<file path="config.mk">
export PLATFORM = ihp-sg13g2
export DESIGN_NAME = smiley_collision_detect
export DESIGN_NICKNAME = d
export VERILOG_FILES = /design/src/rtl/collision_pkg.sv /design/src/rtl/sat_counter.sv /design/src/rtl/smiley_collision_detect.sv
export SDC_FILE = /design/constraint.sdc
export NUM_CORES = 1
export LEC_CHECK = 0
export ABC_CLOCK_PERIOD_IN_PS = 1700
export BUFFER_PORTS_ARGS = -buffer_cell sg13g2_buf_2
export CORE_AREA = 20 20 167 170
export DETAILED_ROUTE_END_ITERATION = 7
export DIE_AREA = 0 0 187 190
export GPL_ROUTABILITY_DRIVEN = 1
export HOLD_SLACK_MARGIN = 0.1
export PLACE_DENSITY = 0.44
export SLEW_MARGIN = 10
export SYNTH_ARGS = -nofsm -noshare
export SYNTH_HDL_FRONTEND = slang
export SYNTH_SLANG_ARGS = --single-unit
</file>
<file path="constraint.sdc">
create_clock -name clk -period 1.7 [get_ports clk]
set_clock_uncertainty 0.15 [all_clocks]
set_input_delay 0.255 -clock clk [delete_from_list [all_inputs] [get_ports clk]]
set_output_delay 0.255 -clock clk [all_outputs]
set_load 0.02 [all_outputs]
</file>
<file path="src/rtl/collision_pkg.sv">
// Shared types and constants for the smiley collision detector.
package collision_pkg;

  typedef enum logic [0:0] {
    ARMED    = 1'b0,
    COOLDOWN = 1'b1
  } collision_state_t;

  localparam int COORD_W = 11;
  localparam int MAX_OBJ = 8;

endpackage

</file>
<file path="src/rtl/sat_counter.sv">
// Up-counter that sticks at all-ones instead of wrapping.
module sat_counter #(
  parameter int W = 16
) (
  input  logic         clk,
  input  logic         resetN,
  input  logic         inc,
  output logic [W-1:0] count
);

  // Count increments, holding once every bit is set.
  always_ff @(posedge clk or negedge resetN) begin
    if (!resetN) begin
      count <= {W{1'b0}};
    end else if (inc && (count != {W{1'b1}})) begin
      count <= count + W'(1'b1);
    end
  end

endmodule

</file>
<file path="src/rtl/smiley_collision_detect.sv">
// Per-frame smiley/object overlap detector with a registered collision pulse.
// Optional post-report frame cooldown is enabled by SMILEY_COLLISION_COOLDOWN_EN.
module smiley_collision_detect
  import collision_pkg::*;
#(
  parameter int N_OBJ           = 4,
  parameter int COOLDOWN_FRAMES = 15,
  parameter int CNT_W           = 16
) (
  input  logic               clk,
  input  logic               resetN,
  input  logic               startOfFrame,
  input  logic [COORD_W-1:0] pixelX,
  input  logic [COORD_W-1:0] pixelY,
  input  logic               smileyDrawingRequest,
  input  logic [N_OBJ-1:0]   objDrawingRequest,
  output logic               collision,
  output logic [N_OBJ-1:0]   collisionMask,
  output logic [COORD_W-1:0] hitX,
  output logic [COORD_W-1:0] hitY,
  output logic [CNT_W-1:0]   hitCount
);

  logic [N_OBJ-1:0]   ov_s;
  logic [N_OBJ-1:0]   frame_mask_r;
  logic [COORD_W-1:0] hit_x_acc_r;
  logic [COORD_W-1:0] hit_y_acc_r;
  collision_state_t   state_r;
  logic               report_s;
  logic               seed_s;
`ifdef SMILEY_COLLISION_COOLDOWN_EN
  logic [7:0]         cd_cnt_r;
`endif

  // Overlap decode, report decision, and whether the boundary overlap seeds the next frame.
  always_comb begin
    ov_s     = {N_OBJ{smileyDrawingRequest}} & objDrawingRequest;
    report_s = startOfFrame && (state_r == ARMED) && (frame_mask_r != {N_OBJ{1'b0}});
`ifdef SMILEY_COLLISION_COOLDOWN_EN
    case (state_r)
      ARMED:    seed_s = !report_s;
      COOLDOWN: seed_s = (cd_cnt_r <= 8'd1);
      default:  seed_s = 1'b0;
    endcase
`else
    seed_s = 1'b1;
`endif
  end

  // Frame accumulator, report registers and cooldown state.
  always_ff @(posedge clk or negedge resetN) begin
    if (!resetN) begin
      state_r       <= ARMED;
      frame_mask_r  <= {N_OBJ{1'b0}};
      hit_x_acc_r   <= {COORD_W{1'b0}};
      hit_y_acc_r   <= {COORD_W{1'b0}};
      collision     <= 1'b0;
      collisionMask <= {N_OBJ{1'b0}};
      hitX          <= {COORD_W{1'b0}};
      hitY          <= {COORD_W{1'b0}};
`ifdef SMILEY_COLLISION_COOLDOWN_EN
      cd_cnt_r      <= 8'd0;
`endif
    end else begin
      collision <= report_s;
      if (report_s) begin
        collisionMask <= frame_mask_r;
        hitX          <= hit_x_acc_r;
        hitY          <= hit_y_acc_r;
      end

      // The boundary clk opens the new frame; its overlap never counts toward the old one.
      if (startOfFrame) begin
        if (seed_s && (ov_s != {N_OBJ{1'b0}})) begin
          frame_mask_r <= ov_s;
          hit_x_acc_r  <= pixelX;
          hit_y_acc_r  <= pixelY;
        end else begin
          frame_mask_r <= {N_OBJ{1'b0}};
          hit_x_acc_r  <= {COORD_W{1'b0}};
          hit_y_acc_r  <= {COORD_W{1'b0}};
        end
      end else if (state_r == ARMED) begin
        frame_mask_r <= frame_mask_r | ov_s;
        if ((frame_mask_r == {N_OBJ{1'b0}}) && (ov_s != {N_OBJ{1'b0}})) begin
          hit_x_acc_r <= pixelX;
          hit_y_acc_r <= pixelY;
        end
      end

`ifdef SMILEY_COLLISION_COOLDOWN_EN
      if (report_s) begin
        state_r  <= COOLDOWN;
        cd_cnt_r <= 8'(COOLDOWN_FRAMES);
      end else if (startOfFrame && (state_r == COOLDOWN)) begin
        cd_cnt_r <= cd_cnt_r - 8'd1;
        if (cd_cnt_r <= 8'd1) begin
          state_r <= ARMED;
        end
      end
`else
      state_r <= ARMED;
`endif
    end
  end

  sat_counter #(.W(CNT_W)) u_hit_cnt (
    .clk    (clk),
    .resetN (resetN),
    .inc    (report_s),
    .count  (hitCount)
  );

endmodule
</file>
==> results, run 1 <==
- The final critical-path share of the clock period is between 80 and 90%.
- The tap cell count is 0.
- Of all cell types, the one taking the most synthesized area is dfrbpq_1.
- Setup repair after global routing left no endpoint under its margin.
- The post-route core utilization is between 30% and 40%.
- The number of nets with antenna violations after detailed routing is 0.
- After detailed routing, the average wire length per cell comes to about 29 um.
- No sink is reached through more buffers than the 2 on the longest clock path.
- The fraction of layout instances using a drive strength above 1 is about 26%.
- The all-layer global routing usage is ~4.4%.
- The max-fanout violation count is 1.
- The number of global-route vias before repair was about 2,400.
- The number of max-slew violations in the final report came to 0.
- The H-tree depth is 4.
- Summing over every cut layer, the via total after detailed routing is 2,137.
- The cell family contributing the most delay on the critical path is buffers and inverters.
- The sum of routed wire length over all layers is about 11,000 um.
- For this run, the number of Yosys warnings is 1.
- The hold path depth is 1.
- The floorplan die area is roughly 0.036 sq mm.
- The count of placed standard cells including taps is 322.
- The dominant cell by count in the synthesized netlist is dfrbpq_1.
- The most used flip-flop cell after synthesis is dfrbpq_1.
- The number of diodes added for antenna fixing is 0.
- The total power consumption of the routed design is 5.26 mW.
- The synthesized design contains 69 register bits.
- Buffers added to address setup during post-CTS repair amount to 0.
- Counting every instance in the synthesized netlist gives roughly 230.
- In this run, the number of DRC markers left after iteration 0 of detailed routing was between 70 and 80.
- The number of buffers created by CTS is 17.
- The commonest cells after synthesis are dfrbpq_1 (69), mux2_1 (51), and2_1 (25).
- The sequential cell area fraction in the yosys report is 63.9%.
- The post-CTS clock slew at the launch and capture registers of the worst setup and hold paths is around 0.03 ns.
- The synthesized-area fraction occupied by xor and xnor cells is roughly 1.1%.
- The number of fillers in the final layout is about 1,300.
- The count of unique library cells instantiated by Yosys is 22.
- The number of gates on the worst path with buffers counted is 7.
- Ranked by total cell area, the synthesized netlist is headed by dfrbpq_1 (64%), mux2_1 (17%), and2_1 (4.3%), inv_1 (1.6%), a22oi_1 (1.6%).
- Power spread over the standard cell area amounts to a little over 700 mW/mm^2.
- The worst setup slack after placement is ~0.26 ns.
- The data required time at the worst endpoint is 1.72 ns.
- Multiplexer cells account for between 10% and 20% of the synthesized area.
- The via density per instance is between 5 and 6.
- Port buffering added between 70 and 80 buffers.
- The slowest stage of the critical path belongs to the cell dlygate4sd3_1.
- The dominant combinational cell family by area after synthesis is multiplexers.
- The net count after synthesis is around 260.
- During I/O placement, the number of pins put on the boundary was 73.
- The post-detailed-route DRC marker count is 0.
- For this run, the post-layout net count is a little over 400.
- The checks that failed: max-fanout violations.
- The sum of buffers and inverters on the critical path is 3.
- The highest net fanout along the worst path is 8.
- In this design, the critical path's most frequently occurring cell is buf_2.
- The kind of end point of the critical path is a flop.
- The critical path launch point type is an input pin.
- The hold violation count in the final report is 0.
- The critical path is of the in -> reg type.
- The register cell area after layout is 0.00338 sq mm.
- The global placer's final weighted congestion is about 0.5.
- The half-perimeter wire length after placement is 8270 um.
- The run finished, with violations left.
- The synthesized netlist devotes between 3 and 4% of its cell area to compound gates.
- Once the floorplan was initialized, standard cells occupied roughly 25% of the core.
- Based on the critical path, the design can be clocked at up to 665 MHz.
- In this run the biggest area consumer among cell types represents between 60 and 70% of the synthesized area.
- The cell area after synthesis is ~0.0053 sq mm.
- After Yosys synthesis, and, or, nand and nor cells account for between 10% and 20% of the synthesized area.
- After floorplanning, the core was divided into 38 placement rows.
- The min-delay analysis places its worst path in the category reg -> reg.
- The growth of design area from synthesis to finish is 40.6%.
- The final cell count without fillers is roughly 380.
- Dividing the synthesized area by the synthesized cell count gives ~23 sq um.
- The signal on the critical path passes through dlygate4sd3_1 -> buf_2 -> nor4_1 -> nor2b_1 -> a21oi_1 -> buf_2 -> mux2_1.
- The number of antenna violations at the first check in global routing is 0.
- VDD sags by at most about 7.1 mV.
- The footprint of the multi-input gates is approximately 0.0018 sq mm.
- The largest single stage delay on the critical path is roughly 0.36 ns.
- The area of the placeable core is around 0.021 sq mm.
- Data arrives at the worst endpoint at 1.53 ns.
- The clock tree from TritonCTS is done.
- After layout, the minimum clock period comes to roughly 1.5 ns.
- Measured along the y axis, the die boundary spans between 150 and 200 um.
- The die outline width is 187 um.
- Entering global routing, the biggest net connects 17 pins.
- The leakage power is 903 nW.
- Setup slack on the critical path of the routed design comes to a little under 0.2 ns.
- The wire length of the first global-routing pass is approximately 17,000 um.
- The max-cap check violation count is 0.
- In the final timing run, aggregate negative setup slack is 0 ns.
- For this design, the sink count on the clock tree is a little under 70.
- The count of final setup violators is 0.
- Global routing finished with a remaining overflow of 0.
- The tree is rooted in a buf_8.
- The depth of the worst register-to-register path is 5.
- In this run the tightest slew margin relative to its limit is roughly nine tenths.
- The pre-antenna-repair detailed-routing pass consisted of 4 iterations.
- The transition time of the tightest slew-check pin is 0.245 ns.
- The clock reaches the later pin of the worst-skew pair after 0.29 ns.
worst paths after layout:
kind                                 startpoint                 end  slack [ns]
setup / recovery           objDrawingRequest[2]      hit_y_acc_r[8]        0.20
hold / removal               u_hit_cnt.count[2]  u_hit_cnt.count[2]        0.16
setup reg to reg                frame_mask_r[2]             hitY[0]        0.29
hold reg to reg              u_hit_cnt.count[2]  u_hit_cnt.count[2]        0.16
max in group asynchronous                resetN             hitY[7]        0.52
min in group asynchronous                resetN  u_hit_cnt.count[5]        0.41
placed cells by master, fill, tap and decap left out, types with 5 or more instances in the layout:
cell type      instances
dlygate4sd3_1         32
buf_1                 23
nand3_1                8
dfrbpq_1              69
mux2_1                51
and2_1                25
buf_2                 78
a21oi_1                7
nor4_1                 5
buf_16                16
o21ai_1                5
a22oi_1                8
nand2_1                9
inv_1                 27
power by group:
| group | switching [mW] | internal, mW |
|---|---|---|
| logic | 0.304 | 0.313 |
| clock network | 0.580 | 1.42 |
| registers | 0.124 | 2.51 |
| total | 1.01 | 4.25 |
timing repair:
| action | 4_1_cts | 5_1_grt |
|---|---|---|
| hold buffers | 32 | 0 |
| endpoints found under the hold margin | 30 | 0 |
| gates resized for setup | 0 | 0 |
metrics by stage:
stage / area (sq um) / hold slack [ns]
4_1_cts: 7440 / 0.165
3_3_place_gp: 6110 / 0.133
5_1_grt: 7440 / 0.172
3_5_place_dp: 6110 / 0.137
6_report: 7440 / 0.161
2_1_floorplan: 5290 / 0.147
state kept, by name, indices dropped and copies added, names as in the netlist:
signal,cells
hit_x_acc_r,11
hitX,11
hit_y_acc_r,11
collision,1
u_hit_cnt.count,16
hitY,11
frame_mask_r,4
collisionMask,4
metal layers:
layer   GRT usage [%]  routed length [um]  vias to the layer above
Metal5              0                   0                        -
Metal4              0                  48                        0
Metal3           7.65                5350                       12
Metal2           10.0                5660                      972
Metal1              -                   -                     1153
area by class of cell:
type	count	area share [%]
Inverter	16	1.17
Sequential cell	69	45.4
Clock buffer	17	10.1
Clock inverter	11	0.805
Multi-Input combinational cell	136	23.8
Timing Repair Buffer	133	18.8
logic make-up after synthesis:
family / Yosys count
flip-flops: 69
buffers and inverters: 23
AO/OA/AOI/OAI: 20
XOR/XNOR: 4
multiplexers: 52
AND/OR/NAND/NOR: 60
No activity file was read; power rests on OpenSTA's default activity.
==> run 2: changes to the inputs <==
Settings changed: ABC_AREA from default to 1, CORE_AREA 20 20 167 170 to 20 20 169 172, DIE_AREA 0 0 187 190 to 0 0 189 192.
==> run 2 against run 1 <==
Sequential cell count did not move. Sequential share of layout area fell by 1.8 points. Critical path depth increased by 3. Register-to-register slack lost 0.19 ns. Synthesized cell count grew 36%. Fmax down 6.0%. Worst setup slack got worse by 0.095 ns. Via count grew 19%. Global-route usage is 0.16 points higher. Largest power group unchanged. The run still ends with max-fanout violations unresolved. Final cell count up 27%. First-iteration DRC count rose by 25%. Combinational power is 2% higher.
==> results, run 2 <==
- The flow ran to the end, but the final reports show violations.
- The checks that failed: max-fanout violations.
- The final net count was 501 (+24%).
- The maximum ir drop on the vdd rail is 7.67 mV (+8.8%).
- More flip-flops sit in one register than any other, and that register is u_hit_cnt.count.
- The fraction of power consumed by combinational cells is 12.0% (+0.3 points).
- The worst setup path is launched from a flop.
- The critical path startpoint is u_hit_cnt.count[3].
- The number of DRC markers after the initial detailed-route iteration is 96 (+25%).
- The max-cap check violation count is 0 (unchanged).
- The post-detailed-route DRC marker count is 0 (unchanged).
- The switching power is 1.01 mW (+0.32%).
- The reg2reg setup slack is 0.10 ns (-0.19 ns).
- The global routing stage identified its most utilized layer as Metal2.
- The sequential cell area fraction in the yosys report is 62.5% (-1.4 points).
- The total power per unit cell area is 672 mW/mm^2 (-4.8%).
- The max-fanout violation count was 1 (unchanged).
- The cell area after placement came to 0.00629 sq mm (+2.9%).
- The launch instance of the worst register-to-register path is u_hit_cnt.count[3].
- In the layout the commonest cells are buf_2 (79), dfrbpq_1 (65), o21ai_1 (56).
- The flip-flop count of the largest register after layout was 16 (unchanged).
- The global placer's final weighted congestion is 0.524 (+4.5%).
- The total of flip-flops plus latches after synthesis was 69 (unchanged).
- The capture point of the critical path is u_hit_cnt.count[3].
- The depth of the worst register-to-register path is 10 (+5).
- The number of rows in the core area was 39 (+2.6%).
- The effective utilization at floorplan is 24.6% (-0.51 points).
- The startpoint identified for the worst hold timing path is startOfFrame.
- The dominant cell by count in the synthesized netlist is dfrbpq_1.
- The global routing Metal4 resource utilization came to 0.150% (+0.15 points).
- The number of buffers created by CTS is 17 (unchanged).
- The fraction of layout instances using a drive strength above 1 is 22.5% (-3.1 points).
- The part of the power in the clock network was 39.1% (+0.9 points).
- The count of placed standard cells including taps is 411 (+28%).
- The final critical-path share of the clock period is 94.1% (+5.6 points).
- The data required time at the worst endpoint was 1.72 ns (about the same).
- The detailed-router iteration count before antenna repair is 4 (unchanged).
- Among all flip-flop cells after synthesis, the most frequent one is dfrbpq_1.
- The largest net degree at the start of global routing is 17 (unchanged).
- The transition time of the tightest slew-check pin was 0.251 ns (+0.00542 ns).
- The maximum number of buffers from clock root to sink was 2 (unchanged).
- The worst hold margin is 0.112 ns (-0.0483 ns).
- The post-route core utilization came to 35.4% (about the same).
- The Metal2 capacity usage during global routing was 10.8% (+0.76 points).
- The cell sitting at the root of the clock tree is a buf_8.
- The die height came to 192 um (+1.1%).
- The Metal3 track demand over resource came to 7.57% (-0.085 points).
- The peak clock frequency supported by timing is 625 MHz (-6.0%).
- The dominant combinational cell family by area after synthesis is simple AND/OR/NAND/NOR gates.
- After synthesis, the cell types taking the most area are dfrbpq_1 (63%), o21ai_1 (9.4%), nand3_1 (9.1%), nand2_1 (6.4%), inv_1 (3.6%).
- The cell area after layout is 0.00777 sq mm (+4.4%).
- The routed wire length per instance is 24.5 um (-15%).
- The via density per instance came to 5.26 (-6.0%).
- The all-layer global routing usage is 4.53% (+0.16 points).
- The number of max-slew violations in the final report is 0 (unchanged).
- The internal power component is 4.21 mW (-0.86%).
- The number of fillers in the final layout is 1,416 (+5.1%).
- The critical path arrival is 1.62 ns (+0.09 ns).
- The count of final setup violators is 0 (unchanged).
- The clock tree from TritonCTS is done.
- The net count after synthesis is 339 (+31%).
- The growth of design area from synthesis to finish is 43.7%.
- The number of vias in the routed layout is 2,545 (+19%).
- The number of antenna violations at the first check in global routing is 0 (unchanged).
- The count of unique library cells instantiated by Yosys came to 17 (-23%).
- The floorplan die area is 0.0363 sq mm (+2.1%).
- The fraction of power spent switching nets is 19.3% (+0.18 points).
- The number of buffers added on ports is 72 (unchanged).
- The sum of routed wire length over all layers was 11,900 um (+7.3%).
- The worst setup path category is reg -> reg.
- The number of nets with antenna violations after detailed routing came to 0 (unchanged).
- The simple logic cell fraction of the synthesized area is 18.8% (+8.1 points).
- The final cell count without fillers is 484 (+27%).
- The clock insertion delay at the later pin of the skew report was 0.29 ns (about the same).
- The clock sink count was 69 (unchanged).
- The number of diodes added for antenna fixing is 0 (unchanged).
- The die outline width is 189 um (+1.1%).
- The average instance area after synthesis came to 17.5 sq um (-25%).
- The half-perimeter wire length after placement is 8730 um (+5.6%).
- Setup repair after global routing could not meet its margin everywhere.
- The worst setup path is captured at a flop.
- dfrbpq_1 takes more of the synthesized area than any other cell.
- The synthesized-area fraction occupied by ao, oa, aoi and oai cells is 9.90% (+6.2 points).
- The leakage power is 941 nW (+4.3%).
- The sequential group share of total power was 48.9% (-1.2 points).
- The relative max-transition margin is 90.0% (-0.22 points).
- The H-tree depth is 4 (unchanged).
- The final-layout setup total negative slack came to 0 ns (unchanged).
- The hold violation count in the final report is 0 (unchanged).
- By count the netlist is led by dfrbpq_1 (69), o21ai_1 (56), nand3_1 (54).
- The class of the most critical hold timing path is in -> reg.
- The multiplexer area fraction after synthesis was 0% (-18 points).
- The area of the placeable core is 0.0219 sq mm (+4.3%).
- The remaining global-route overflow is 0 (unchanged).
- The post-CTS clock slew at the launch and capture registers of the worst setup and hold paths was 0.03 ns (about the same).
- The tap cell count came to 0 (unchanged).
- The cell area after synthesis is 0.00541 sq mm (+2.2%).
- The number of global-route vias before repair is 2,730 (+14%).
- Leaving out fill and tap cells, the most frequent cell in the layout is buf_2.
- The number of I/O pins is 73 (unchanged).
- The wire length of the first global-routing pass is 18,100 um (+8.4%).
- The synthesized-area fraction occupied by xor and xnor cells is 2.15% (+1.1 points).
- The highest net fanout along the worst path is 8 (unchanged).
- The synthesized instance count is 309 (+36%).
- The count of synthesis-stage warnings from yosys is 1 (unchanged).
- The clock period minus final worst setup slack was 1.60 ns (+0.0954 ns).
- The area share of the largest cell type after synthesis is 62.5% (-1.4 points).
- The worst reg2reg path endpoint is u_hit_cnt.count[3].
## run 2: area by class of cell
cell class	instances	area, sq um	area share, %
Clock buffer	21	778	10.0
Clock inverter	11	59.9	0.771
Inverter	37	203	2.62
Multi-Input combinational cell	186	1670	21.5
Sequential cell	69	3390	43.6
Timing Repair Buffer	160	1670	21.5
## run 2: routing by layer
layer	vias up	part of all wire (%)	routed length, um
Metal1	1420	-	-
Metal2	1100	52	6180
Metal3	25	46	5510
Metal4	0	1.4	171
Metal5	-	0	0
## run 2: logic make-up after synthesis
logic type / Yosys count
buffers and inverters: 54
XOR/XNOR: 8
AND/OR/NAND/NOR: 119
flip-flops: 69
AO/OA/AOI/OAI: 59
## run 2: worst min-delay path by stage
stage	cells after the start	slack [ns]	to
5_1_grt	3	0.13	collision
3_3_place_gp	2	0.13	hitY[9]
6_report	3	0.11	collision
3_5_place_dp	2	0.13	collisionMask[1]
2_1_floorplan	2	0.13	hit_x_acc_r[0]
4_1_cts	3	0.11	collision
## run 2: worst max-delay path, cell delays in order, from the launching register on
cell      delay, ns
dfrbpq_2       0.19
inv_1          0.05
nor3_2         0.11
nand4_1        0.16
nor3_2         0.11
nand4_1        0.19
nor3_2         0.15
nand3_1        0.12
buf_2          0.15
nand3_1        0.06
nand2_1        0.05
## run 2: power by group through the flow
| stage | registers (mW) | logic, mW | clock network (mW) |
|---|---|---|---|
| final | 2.55 | 0.629 | 2.04 |
| after global placement | 2.58 | 0.560 | 0 |
| after global routing | 2.57 | 0.701 | 2.16 |
| after floorplan | 2.66 | 0.212 | 0 |
| after detailed placement | 2.58 | 0.565 | 0 |
| after CTS | 2.56 | 0.621 | 2.09 |
## run 2: repair_timing
action | 4_1_cts | 5_1_grt
setup endpoints to repair | 1 | 15
gates cloned | 0 | 0
setup buffers | 2 | 4
hold buffers | 35 | 0
gates resized for setup | 0 | 6
endpoints found under the hold margin | 28 | 0
pin swaps | 1 | 6
## run 2: metrics by stage
step | worst slack, ns | power (mW)
floorplan | -0.138 | 2.87
global placement | 0.0689 | 3.14
detailed placement | 0.0159 | 3.14
CTS | 0.000240 | 5.27
global route | -0.0403 | 5.43
finish | 0.100 | 5.22
==> run 3: changes to the inputs <==
Settings changed: BUFFER_PORTS_ARGS -buffer_cell sg13g2_buf_2 to -buffer_cell sg13g2_buf_4, GPL_TIMING_DRIVEN from default to 0, SLEW_MARGIN 10 to default.
==> run 3 against run 2 <==
The flow still finishes with violations (max-fanout violations). Worst hold slack gained 0.029 ns. Sequential cell count is the same. Critical path depth is the same. Die area is the same. Via count grew 3.8%. First-iteration DRC count grew 9.4%. Critical path type is now in -> reg. Critical endpoint is now u_hit_cnt.count[4]. Highest routed layer unchanged.
==> results, run 3 (same netlist as run 2, synthesis figures left out) <==
- The number of I/O pins is 73 (unchanged).
- The part of the power in the clock network came to 38.5% (-0.6 points).
- The floorplan die area is 0.0363 sq mm (unchanged).
- The worst setup path is launched from an input pin.
- The register cell area after layout is 0.00339 sq mm (unchanged).
- The leakage power was 920 nW (-2.2%).
- The all-layer global routing usage was 5.23% (+0.70 points).
- The max-cap check violation count is 0 (unchanged).
- CTS placed an instance of buf_8 at the clock tree root.
- The die height is 192 um (unchanged).
- The flip-flop count of the largest register after layout came to 16 (unchanged).
- The area of the placeable core is 0.0219 sq mm (unchanged).
- The total power consumption of the routed design is 5.34 mW (+2.2%).
- The number of fillers in the final layout is 1,401 (-1.1%).
- The worst setup slack after placement is -0.711 ns (-0.727 ns).
- The number of antenna violations at the first check in global routing is 0 (unchanged).
- The wire length of the first global-routing pass is 20,700 um (+14%).
- The cell area after placement is 0.00665 sq mm (+5.8%).
- The data required time at the worst endpoint is 1.72 ns (about the same).
- The number of rows in the core area came to 39 (unchanged).
- The maximum number of buffers from clock root to sink is 2 (unchanged).
- The half-perimeter wire length after placement came to 9880 um (+13%).
- The number of diodes added for antenna fixing is 0 (unchanged).
- Walking the worst path, the cells encountered are dlygate4sd3_1 -> buf_4 -> nand2_1 -> buf_1 -> inv_2 -> nand2_1 -> buf_1 -> buf_1 -> nand3_1 -> nand2_1.
- The fraction of power spent switching nets is 19.7% (+0.35 points).
- The final net count came to 503 (+0.40%).
- The final critical-path share of the clock period was 99.5% (+5.4 points).
- The number of nets with antenna violations after detailed routing is 0 (unchanged).
- The clock tree from TritonCTS is done.
- For this design, the slowest cell found on the critical path is dlygate4sd3_1.
- The total power per unit cell area is 649 mW/mm^2 (-3.4%).
- The cell area after layout is 0.00822 sq mm (+5.8%).
- The startpoint identified for the worst register-to-register timing path is u_hit_cnt.count[0].
- The hold violation count in the final report was 0 (unchanged).
- The kind of end point of the critical path is a flop.
- The internal power component was 4.28 mW (+1.7%).
- The number of vias in the routed layout is 2,642 (+3.8%).
- The H-tree depth was 4 (unchanged).
- Leaving out fill and tap cells, the most frequent cells in the layout are buf_4 (75), dfrbpq_1 (65), o21ai_1 (56).
- The startpoint identified for the worst hold timing path is hitX[1].
- The sum of routed wire length over all layers is 13,700 um (+15%).
- The footprint of the multi-input gates is 0.00168 sq mm (+0.54%).
- The post-CTS clock slew at the launch and capture registers of the worst setup and hold paths is 0.03 ns (about the same).
- The switching power came to 1.05 mW (+4.0%).
- The number of DRC markers after the initial detailed-route iteration came to 105 (+9.4%).
- The growth of design area from synthesis to finish is 52.0%.
- The effective utilization at floorplan came to 24.6% (unchanged).
- The worst stage delay on the critical path came to 0.37 ns (+0.18 ns).
- The class of the most critical hold timing path is reg -> reg.
- The sum of buffers and inverters on the critical path is 6 (+4).
- The max-fanout violation count came to 1 (unchanged).
- The number of buffers added on ports is 72 (unchanged).
- The sequential group share of total power is 48.0% (-0.9 points).
- The final cell count without fillers was 486 (+0.41%).
- The worst setup path is of the in -> reg kind.
- The routed wire length per instance was 28.1 um (+15%).
- The flow ran to the end, but the final reports show violations.
- The clock period minus final worst setup slack is 1.69 ns (+0.0918 ns).
- The tap cell count was 0 (unchanged).
- In this run the critical register-to-register path is captured at u_hit_cnt.count[11].
- The number of buffers created by CTS was 17 (unchanged).
- The post-detailed-route DRC marker count is 0 (unchanged).
- The count of placed standard cells including taps is 408 (-0.73%).
- The reg2reg setup slack is 0.008 ns (-0.09 ns).
- The number of max-slew violations in the final report is 0 (unchanged).
- The transition time of the tightest slew-check pin is 0.246 ns (-0.00456 ns).
- The remaining global-route overflow came to 0 (unchanged).
- Setup repair after global routing could not meet its margin everywhere.
- The highest net fanout along the worst path is 8 (unchanged).
- The global placer's final weighted congestion is 0.524 (about the same).
- The depth of the worst register-to-register path is 12 (+2).
- The post-route core utilization was 37.5% (+2.1 points).
- The maximum ir drop on the vdd rail came to 10.2 mV (+33%).
- The detailed-router iteration count before antenna repair is 4 (unchanged).
- The register ranked first by flip-flop count is u_hit_cnt.count.
- The peak clock frequency supported by timing is 591 MHz (-5.4%).
- The path with the worst hold slack has its endpoint at hitX[1].
- The fraction of layout instances using a drive strength above 1 is 23.5% (+0.94 points).
- The clock sink count is 69 (unchanged).
- The relative max-transition margin is 90.2% (+0.18 points).
- The via density per instance is 5.44 (+3.4%).
- The number of global-route vias before repair is 2,926 (+7.2%).
- The hold path depth is 2 (-1).
- Among cell families on the critical path, the largest total delay comes from buffers and inverters.
- The checks that failed: max-fanout violations.
- The critical path arrival is 1.72 ns (+0.10 ns).
- The largest net degree at the start of global routing came to 17 (unchanged).
- The clock insertion delay at the later pin of the skew report is 0.29 ns (about the same).
- The die outline width came to 189 um (unchanged).
- The fraction of power consumed by combinational cells is 13.5% (+1.5 points).
- The library cell used most frequently in the layout, excluding fill and tap cells, is buf_4.
- The final setup slack of the worst path is 0.00848 ns (-0.0918 ns).
- The count of final setup violators is 0 (unchanged).
==> run 3: how the worst max path moves through the flow <==
stage	cells after the start	slack, ns	startpoint	to
final	10	0.008	startOfFrame	u_hit_cnt.count[4]
after global routing	12	-0.16	u_hit_cnt.count[0]	u_hit_cnt.count[12]
after CTS	12	-0.04	u_hit_cnt.count[0]	u_hit_cnt.count[8]
after detailed placement	11	-0.71	u_hit_cnt.count[0]	u_hit_cnt.count[10]
after global placement	10	-0.47	u_hit_cnt.count[0]	u_hit_cnt.count[10]
after floorplan	10	-0.14	u_hit_cnt.count[0]	u_hit_cnt.count[9]
==> run 3: power by group through the flow <==
stage / combinational [mW] / sequential, mW / clock (mW)
final: 0.718 / 2.56 / 2.06
after global routing: 0.795 / 2.58 / 2.17
after CTS: 0.729 / 2.56 / 2.10
after detailed placement: 0.636 / 2.59 / 0
after global placement: 0.608 / 2.59 / 0
after floorplan: 0.212 / 2.66 / 0
==> run 3: timing repair <==
action,CTS,global route
hold buffers,30,0
endpoints found under the setup margin,16,33
setup buffers,14,2
hold endpoints to repair,29,0
gates resized for setup,10,8
pin swaps,15,13
==> run 3: area by class of cell <==
cell class | count | share of cell area [%]
Buffer | 17 | 1.90
Clock buffer | 21 | 9.47
Clock inverter | 11 | 0.728
Inverter | 37 | 2.49
Multi-Input combinational cell | 186 | 20.4
Sequential cell | 69 | 41.2
Timing Repair Buffer | 145 | 23.8
==> run 3: metal layers <==
layer   up-vias  GRT usage, %  wire length, um  part of all wire (%)
Metal1     1426             -                -                     -
Metal4        0         0.137              234                   1.7
Metal3       44          8.42             6220                    46
Metal2     1172          12.9             7210                    53
Metal5        -             0                0                     0
==> run 3: through the flow <==
stage          hold slack, ns  setup TNS (ns)
3_5_place_dp            0.138           -9.25
6_report                0.142               0
3_3_place_gp            0.132           -6.66
2_1_floorplan           0.132           -1.62
5_1_grt                 0.158           -1.96
4_1_cts                 0.147          -0.291
==> run 3: worst min-delay path: cells and delay by family, from the launching register on <==
family | cells | cell delay [ns]
compound gates | 1 | 0.04
flops | 1 | 0.18
simple gates | 1 | 0.04
